--- config.mk ---
export PLATFORM = asap7
export DESIGN_NAME = sram_port_arbiter
export DESIGN_NICKNAME = d
export VERILOG_FILES = /design/src/rtl/sram_port_arbiter.sv
export SDC_FILE = /design/constraint.sdc
export NUM_CORES = 1
export LEC_CHECK = 0
export BUFFER_PORTS_ARGS = -buffer_cell BUFx2_ASAP7_75t_R
export CAP_MARGIN = 10
export CORE_ASPECT_RATIO = 0.9
export CORE_MARGIN = 1.5
export CORE_UTILIZATION = 37
export CORNER = WC
export CTS_CLUSTER_DIAMETER = 40
export DETAILED_ROUTE_END_ITERATION = 8
export MAX_ROUTING_LAYER = M5
export PLACE_DENSITY_LB_ADDON = 0.05
export SLEW_MARGIN = 10
export SYNTH_ARGS = -nofsm -noshare
export SYNTH_HDL_FRONTEND = slang
export SYNTH_SLANG_ARGS = --single-unit
--- constraint.sdc ---
# times in ps, capacitances in fF
create_clock -name CLK -period 880 [get_ports CLK]
set_input_delay 0 -clock CLK [delete_from_list [all_inputs] [get_ports CLK]]
set_output_delay 0 -clock CLK [all_outputs]
set_load 1 [all_outputs]
--- src/rtl/sram_port_arbiter.sv ---
// Round-robin arbiter/sequencer sharing one single-port SRAM macro between two requesters.
// One access in flight at a time; each accepted access returns exactly one response.
module sram_port_arbiter #(
   parameter int unsigned ADDR_W = 14,
   parameter int unsigned DATA_W = 32
) (
   input  logic                CLK,
   input  logic                RST,
   input  logic                req0_valid,
   output logic                req0_ready,
   input  logic                req0_we,
   input  logic [ADDR_W-1:0]   req0_addr,
   input  logic [DATA_W-1:0]   req0_wdata,
   input  logic [DATA_W/8-1:0] req0_wstrb,
   output logic                rsp0_valid,
   input  logic                rsp0_ready,
   output logic [DATA_W-1:0]   rsp0_rdata,
   input  logic                req1_valid,
   output logic                req1_ready,
   input  logic                req1_we,
   input  logic [ADDR_W-1:0]   req1_addr,
   input  logic [DATA_W-1:0]   req1_wdata,
   input  logic [DATA_W/8-1:0] req1_wstrb,
   output logic                rsp1_valid,
   input  logic                rsp1_ready,
   output logic [DATA_W-1:0]   rsp1_rdata,
   output logic [1:0]          grant,
   output logic                CEB,
   output logic                WEB,
   output logic [ADDR_W-1:0]   A,
   output logic [DATA_W-1:0]   D,
   output logic [DATA_W-1:0]   BWEB,
   input  logic [DATA_W-1:0]   Q
);

   localparam int unsigned STRB_W = DATA_W / 8;

   typedef enum logic {StIdle, StResp} state_e;

   state_e state_q, state_d;
   logic   owner_q, owner_d;       // 1 = requester 1 owns the access
   logic   read_q, read_d;
   logic   last_grant_q, last_grant_d;

   logic                win1;
   logic                win_we;
   logic [ADDR_W-1:0]   win_addr;
   logic [DATA_W-1:0]   win_wdata;
   logic [STRB_W-1:0]   win_wstrb;

   // Arbitration looks only at valids; on a tie the requester not served last wins.
   always_comb begin
      win1      = req1_valid & (~req0_valid | ~last_grant_q);
      win_we    = win1 ? req1_we    : req0_we;
      win_addr  = win1 ? req1_addr  : req0_addr;
      win_wdata = win1 ? req1_wdata : req0_wdata;
      win_wstrb = win1 ? req1_wstrb : req0_wstrb;
   end

   always_comb begin
      state_d      = state_q;
      owner_d      = owner_q;
      read_d       = read_q;
      last_grant_d = last_grant_q;
      req0_ready   = 1'b0;
      req1_ready   = 1'b0;
      rsp0_valid   = 1'b0;
      rsp1_valid   = 1'b0;
      rsp0_rdata   = '0;
      rsp1_rdata   = '0;
      grant        = 2'b00;
      CEB          = 1'b1;
      WEB          = 1'b1;
      A            = '0;
      D            = '0;
      BWEB         = '1;
      // Outputs are gated by RST so an asserted reset takes effect without a clock edge.
      if (!RST) begin
         unique case (state_q)
            StIdle: begin
               if (req0_valid || req1_valid) begin
                  req0_ready   = ~win1;
                  req1_ready   = win1;
                  grant        = win1 ? 2'b10 : 2'b01;
                  CEB          = 1'b0;
                  WEB          = ~win_we;
                  A            = win_addr;
                  if (win_we) begin
                     D = win_wdata;
                     for (int k = 0; k < STRB_W; k++) begin
                        BWEB[8*k +: 8] = {8{~win_wstrb[k]}};
                     end
                  end
                  state_d      = StResp;
                  owner_d      = win1;
                  read_d       = ~win_we;
                  last_grant_d = win1;
               end
            end
            StResp: begin
               grant = owner_q ? 2'b10 : 2'b01;
               if (owner_q) begin
                  rsp1_valid = 1'b1;
                  rsp1_rdata = read_q ? Q : '0;
                  if (rsp1_ready) state_d = StIdle;
               end else begin
                  rsp0_valid = 1'b1;
                  rsp0_rdata = read_q ? Q : '0;
                  if (rsp0_ready) state_d = StIdle;
               end
            end
         endcase
      end
   end

   always_ff @(posedge CLK or posedge RST) begin
      if (RST) begin
         state_q      <= StIdle;
         owner_q      <= 1'b0;
         read_q       <= 1'b0;
         last_grant_q <= 1'b1;
      end else begin
         state_q      <= state_d;
         owner_q      <= owner_d;
         read_q       <= read_d;
         last_grant_q <= last_grant_d;
      end
   end

endmodule
* Word-level counts from Yosys, hierarchy flattened
Index checks and enable logic that the tools add are counted.
** Operators by class
- Muxes and demuxes :: 50
- Bitwise operators :: 12
- Reduce and logical (&&, ||, !) cells :: 2
** Operator list (count)
- 32-bit two-way mux :: 16
- 14-bit two-way mux :: 4
- 1-bit two-way mux :: 23
- 1-bit inverter :: 10
- 2-bit two-way mux :: 4
- 4-bit two-way mux :: 1
- 2-bit case mux with 2 select lines :: 1
- 3-bit AND reduction :: 1
- 1-bit case mux with 2 select lines :: 1
- 1-bit bitwise AND :: 1
- 1-bit logical OR :: 1
- 1-bit OR :: 1
** Word-level totals
- Bits in registers :: 4
- Input port bits :: 140
- Output and inout port bits :: 150
- Word-level logic and storage cells :: 68

* Depth between registers and ports, before layout
Gate-level depths: netlist of run 1.
- Depth in word-level cells :: 9
- Depth in mapped cells :: 7
- Depth with buffers taken out :: 4

* Least setup slack after synthesis of run 1
Ideal clock, no wire load.
- Path type :: flip-flop to output port
- Start point :: register last_grant_q
- End point :: output port BWEB[10]
- Arrival time :: 334.5 ps
- Required time :: 880.0 ps
- Slack :: 545.5 ps
- Stages on the path, launching flop included :: 7
- Buffers on the path :: 3
- Path through :: DFFASRHQNx1 OA21x2 OA21x2 BUFx6f BUFx12f OAI21x1 BUFx2
** On the way
- Word-level cells in the longest chain between the ends :: 9
- Elaborated cells between the ends (all ways) :: 10
- Those cells by class :: 6 x mux; 4 x bitwise
** Ends and longest elaborated chain
- start, declared :: line 43 : logic last_grant_q, last_grant_d;
- start signal, assigned :: line 126 : last_grant_q <= last_grant_d;
- 1-bit inverter (*) :: line 53 : win1 = req1_valid & (~req0_valid | ~last_grant_q);
- 1-bit OR (*) :: line 53
- 1-bit bitwise AND (*) :: line 53
- 4-bit two-way mux :: line 57 : win_wstrb = win1 ? req1_wstrb : req0_wstrb;
- 1-bit inverter :: line 91 : BWEB[8*k +: 8] = {8{~win_wstrb[k]}};
- 32-bit two-way mux (*) :: line 88 : if (win_we) begin
- 32-bit two-way mux (*) :: line 81 : if (req0_valid || req1_valid) begin
- 32-bit two-way mux (*) :: line 79 : unique case (state_q)
- 32-bit two-way mux (*) :: line 78 : if (!RST) begin
- end, declared :: line 32 : output logic [DATA_W-1:0] BWEB,
Every way passes the cells marked *; elsewhere a longest branch is shown, timed or not.

* Final worst setup path of run 1
- Start point :: register last_grant_q
- End point :: output port BWEB[13]
The elaborated chain is that of the path after synthesis.

==> metrics, run 1 <==
TritonCTS clock tree built; post-placement worst setup slack 320 ps; detailed-route wire length 1260 um; instance count after placement with tap cells included 576; overall die area 136 um2; final setup TNS 0 ps; filler-free cell count of the finished design 582; core outline area 71.0 um2; unrepaired setup endpoints after global routing false; worst setup margin 266 ps; slew of the pin with the lowest slew margin 265 ps; final weighted congestion of routability-driven global placement 0.600; area of all placed cells without fillers 45.2 um2; share of the clock period used by the worst path after layout 69.7%; Mapped Avg Cell Area 0.0938 um2; worst min path class in -> reg; post-synthesis register bit count 4; Critical Path Max Stage Delay 164 ps; drt pass-1 iters 4; crit path cell chain OA21x2, OA21x2, OAI21x1, BUFx2; achievable clock frequency 1.63 GHz; number of diodes 0; number of max-cap violations 0; Max-slew headroom 17.1%; cell with the biggest individual delay on the critical path OA21x2; Net count, final 666; peak supply drop 0.803 mV; category of the critical setup timing path reg -> out; wire length of the first global-routing pass 1830 um; effective utilization at floorplan 39.1%; final core utilization 63.7%; final critical-path required period 614 ps; register clock-pin slew on the reported worst setup and hold paths 14 ps; All-Layer GR Usage 13.5%; critical path fanouts, max 53; CP delay by family, top compound AO/OA/AOI/OAI gates; launching element type of the critical path register; combined buffer and inverter count along the critical path 1; filler instances 491; I/O Buffers 289; CP endpoint kind primary output; number of DRC violations after detailed routing 0; io pins 290; share of final-layout standard cells stronger than drive strength 1 72.7%; standard-cell rows 29; count of nets left with antenna violations after detail routing 0; leakage power 713 nW; gate count of the mapped netlist 296; number of pins with negative max-slew slack in the final report 0; Crit path required time 880 ps; sequential area share after synthesis 5.46%; Post-Syn Area 27.8 um2; post-detailed-placement half-perimeter wirelength 1080 um; overall power consumption 0.0978 mW; Worst-Skew Late Latency 50 ps; Unique masters post-synth 21; aggregate global routing overflow 0; CTS Root Buffer Type BUFx2; via total after detailed routing 3691; number of endpoints with negative hold slack in the final report 0; Vert. Die Dim 11.2 um; die outline width 12.1 um; Setup violations, final 0; number of global-route vias before repair 3581; post-DR vias/cell 6.34; initial drt markers 103; CTS H-Tree Depth 1; Cell Area, Placed 44.8 um2; final routed wire length divided by cell count 2.16 um; result of the run finished, final reports clean; post-CTS setup buffer count 0; hold_ws 8.41 ps; endpoint arrival time on the critical path 614 ps; hold buffer count at cts 3; Pwr Density 2160 nW/um2; Yosys Warn Count 1; count of instances resized after the clock tree is built 0; worst-case clock skew 2.10 ps; largest net degree at the start of global routing 54; dominant cell type by count on the critical path OA21x2; number of CTS-inserted buffers 3; Max Buffers Root-to-Sink 2; area overhead of the layout relative to synthesis 63.0%; # clock sinks 4
[cell families (layout without fill, tap and decap cells)]
logic type      Yosys count  count (layout)  share of synthesized area [%]
simple gates            147             147                           47.0
compound gates           62              62                           23.7
flops                     4               4                           5.46
other cells               1               4                          0.158
buf+inv                  82             307                           23.7
[routing by layer]
metal,track usage (%),part of all wire [%],routed length [um],vias to the layer above
M4,7.79,19,236,144
M2,19.6,31,388,1721
M7,-,0,0,-
M3,17.0,36,459,374
M6,-,0,0,0
M1,-,-,-,1452
M5,7.65,14,173,0
[sequential cells by signal (all words and copies together), names as in the netlist]
signal	cells
state_q	1
last_grant_q	1
read_q	1
owner_q	1
[worst reg2reg max path, delay by kind of cell, from the launching register on]
| family | cells | stage delay, ps |
|---|---|---|
| DFF | 1 | 104 |
| AOI/OAI and AO/OA | 2 | 177 |
| and+or+nand+nor | 1 | 76 |
[worst paths after layout]
kind | startpoint | endpoint | slack [ps] | cells after the start
max | last_grant_q | BWEB[13] | 266 | 4
min | rsp1_ready | state_q | 8 | 4
max reg2reg | last_grant_q | owner_q | 493 | 3
min reg2reg | state_q | state_q | 115 | 2
max in group asynchronous | RST | last_grant_q | 832 | 4
min in group asynchronous | RST | last_grant_q | 9 | 4
[layout by cell type, fill, tap and decap left out]
master       synthesis  layout
OA21x2              35      35
OAI21x1              6       6
AND2x2              39      39
OA211x2              1       1
INVx1                5       4
AND2x4               1       1
AO22x1               1       1
BUFx2               58     299
INVx4                1       1
AND3x4               1       1
OR2x2                1       1
TIEHIx1              1       4
INVx2                2       3
AND3x1             102     102
NAND2x1              3       3
DFFASRHQNx1          4       4
AO32x1              14      14
AO21x1               5       5
[synthesized netlist by cell type]
master         n  area share [%]
BUFx6f         3             1.6
OAI21x1        6             2.5
DFFASRHQNx1    4             5.5
AND3x1       102              32
INVx4          1            0.32
INVx2          2            0.42
AND3x4         1            0.74
TIEHIx1        1            0.16
NAND2x1        3            0.95
AO32x1        14             5.9
OR2x2          1            0.32
OA211x2        1            0.42
BUFx12f        2             1.9
AO21x1         5             1.6
BUFx2         58              15
BUFx3         11             3.5
INVx1          5            0.79
AND2x2        39              12
AND2x4         1            0.53
OA21x2        35              13
AO22x1         1            0.47
[power breakdown]
group	total, mW	switching (mW)	internal [mW]	leakage, nW
clock	0.00422	0.00156	0.00266	2.83
combinational	0.0842	0.0427	0.0408	701
sequential	0.00938	0.00198	0.00739	9.51
[cell type report]
type	instances	area, um2	share of cell area, %
Timing Repair Buffer	296	21.6	47.7
Multi-Input combinational cell	209	19.6	43.4
Tap cell	58	1.69	3.74
Sequential cell	4	1.52	3.35
Inverter	8	0.437	0.967
Clock buffer	3	0.219	0.483
Tie cell	4	0.175	0.387
(Power assumes the default switching activity.)
==> inputs of run 2 (changes only) <==
- CORE_UTILIZATION: 37 -> 31
- clock period: 880 -> 560 ps (I/O delays scaled with it)
==> metrics, run 2 (synthesis results as in run 1) <==
result of the run finished, final reports clean; filler-free cell count of the finished design 594 (+2.1%); final setup TNS 0 ps (unchanged); share of final-layout standard cells stronger than drive strength 1 73.0% (+0.31 points); standard-cell rows 32 (+10%); number of CTS-inserted buffers 3 (unchanged); CP delay by family, top compound AO/OA/AOI/OAI gates; crit path cell chain AND2x4, OA21x2, BUFx2, OA21x2, BUFx2; post-DR vias/cell 6.23 (-1.8%); number of global-route vias before repair 3532 (-1.4%); CTS H-Tree Depth 1 (unchanged); Crit path required time 560 ps (-320 ps); Worst-Skew Late Latency 52 ps (about the same); All-Layer GR Usage 12.2% (-1.3 points); number of max-cap violations 0 (unchanged); combined buffer and inverter count along the critical path 2 (+1); Pwr Density 3510 nW/um2 (+62%); number of DRC violations after detailed routing 0 (unchanged); worst min path class in -> async; worst-case clock skew 3.21 ps (+1.11 ps); launching element type of the critical path register; routed wire length on M3 478 um (+4.1%); die outline width 13.0 um (+7.0%); overall power consumption 0.162 mW (+66%); io pins 290 (unchanged); post-placement worst setup slack 147 ps (-174 ps); I/O Buffers 289 (unchanged); category of the critical setup timing path reg -> out; final core utilization 53.8% (-9.9 points); largest net degree at the start of global routing 60 (+11%); Critical Path Max Stage Delay 106 ps (-58 ps); Vert. Die Dim 12.0 um (+6.8%); aggregate global routing overflow 0 (unchanged); Max-slew headroom 35.5% (+18 points); area of all placed cells without fillers 46.2 um2 (+2.2%); endpoint arrival time on the critical path 467 ps (-147 ps); wire length of the first global-routing pass 1880 um (+2.6%); TritonCTS clock tree built; Net count, final 672 (+0.90%); detailed-route wire length 1300 um (+2.9%); post-CTS setup buffer count 0 (unchanged); number of diodes 0 (unchanged); most common cell after layout, fill and taps aside BUFx2; count of nets left with antenna violations after detail routing 0 (unchanged); final weighted congestion of routability-driven global placement 0.600 (about the same); critical path fanouts, max 28 (-47%); hold_ws 5.04 ps (-3.37 ps); # clock sinks 4 (unchanged); core outline area 85.8 um2 (+21%); commonest non-fill, non-tap cells in the layout BUFx2 (300), AND3x1 (102), AND2x2 (39); M2 routed wirelength after detailed routing 421 um (+8.5%); Cell Area, Placed 45.3 um2 (+1.1%); instance count after placement with tap cells included 586 (+1.7%); share of the clock period used by the worst path after layout 83.3%; area overhead of the layout relative to synthesis 66.5%; final routed wire length divided by cell count 2.18 um (+0.86%); M4 wire length 236 um (unchanged); slew of the pin with the lowest slew margin 206 ps (-58.8 ps); post-detailed-placement half-perimeter wirelength 1120 um (+3.4%); register clock-pin slew on the reported worst setup and hold paths 16 ps (+3 ps); peak supply drop 1.81 mV (+130%); initial drt markers 64 (-38%); number of pins with negative max-slew slack in the final report 0 (unchanged); Setup violations, final 0 (unchanged); number of endpoints with negative hold slack in the final report 0 (unchanged); final critical-path required period 467 ps; CP endpoint kind primary output; Max Buffers Root-to-Sink 2 (unchanged); leakage power 732 nW (+2.6%); drt pass-1 iters 4 (unchanged); worst setup margin 93.4 ps (-173 ps); effective utilization at floorplan 32.3% (-6.7 points); via total after detailed routing 3698 (+0.19%); achievable clock frequency 2.14 GHz; CTS Root Buffer Type BUFx2; unrepaired setup endpoints after global routing false; cell with the biggest individual delay on the critical path OA21x2; overall die area 155 um2 (+14%)
run 2: layer usage:
layer,track usage [%],part of all wire [%],up-vias
M2,18.2,32,1712
M3,14.9,37,379
M4,6.95,18,143
M1,-,-,1464
M6,-,0,0
M5,6.95,12,0
M7,-,0,-
run 2: layout make-up:
cell class | instances | area, um2
well taps | 64 | 1.87
tie cells | 4 | 0.175
repair buffers | 302 | 22.4
clock buffers | 3 | 0.219
inverters | 8 | 0.437
flip-flops and latches | 4 | 1.52
fillers | 523 | 39.6
multi-input cells | 209 | 19.6
run 2: path summary, 6_finish.rpt:
check / from / end / slack, ps / cells past startpoint
worst max-delay path: state_q / D[26] / 93 / 5
worst min-delay path: RST / last_grant_q / 5 / 4
worst max register to register: last_grant_q / owner_q / 181 / 4
worst min register to register: state_q / state_q / 113 / 2
max in group asynchronous: RST / last_grant_q / 516 / 4
min in group CLK: rsp1_ready / state_q / 12 / 4
run 2: tightest hold or removal path, cell delays in order:
cell and delay [ps]:
BUFx2 23, BUFx2 26, BUFx2 30, INVx4 17
run 2: repair_timing:
item,in CTS,in global routing
hold buffers,3,0
resized for setup,0,0
hold endpoints to repair,5,0
run 2: where the power goes:
part	switching, mW	leakage, nW	internal (mW)	total (mW)
clock	0.00274	2.83	0.00419	0.00693
combinational	0.0686	720	0.0713	0.141
sequential	0.00303	9.51	0.0116	0.0146
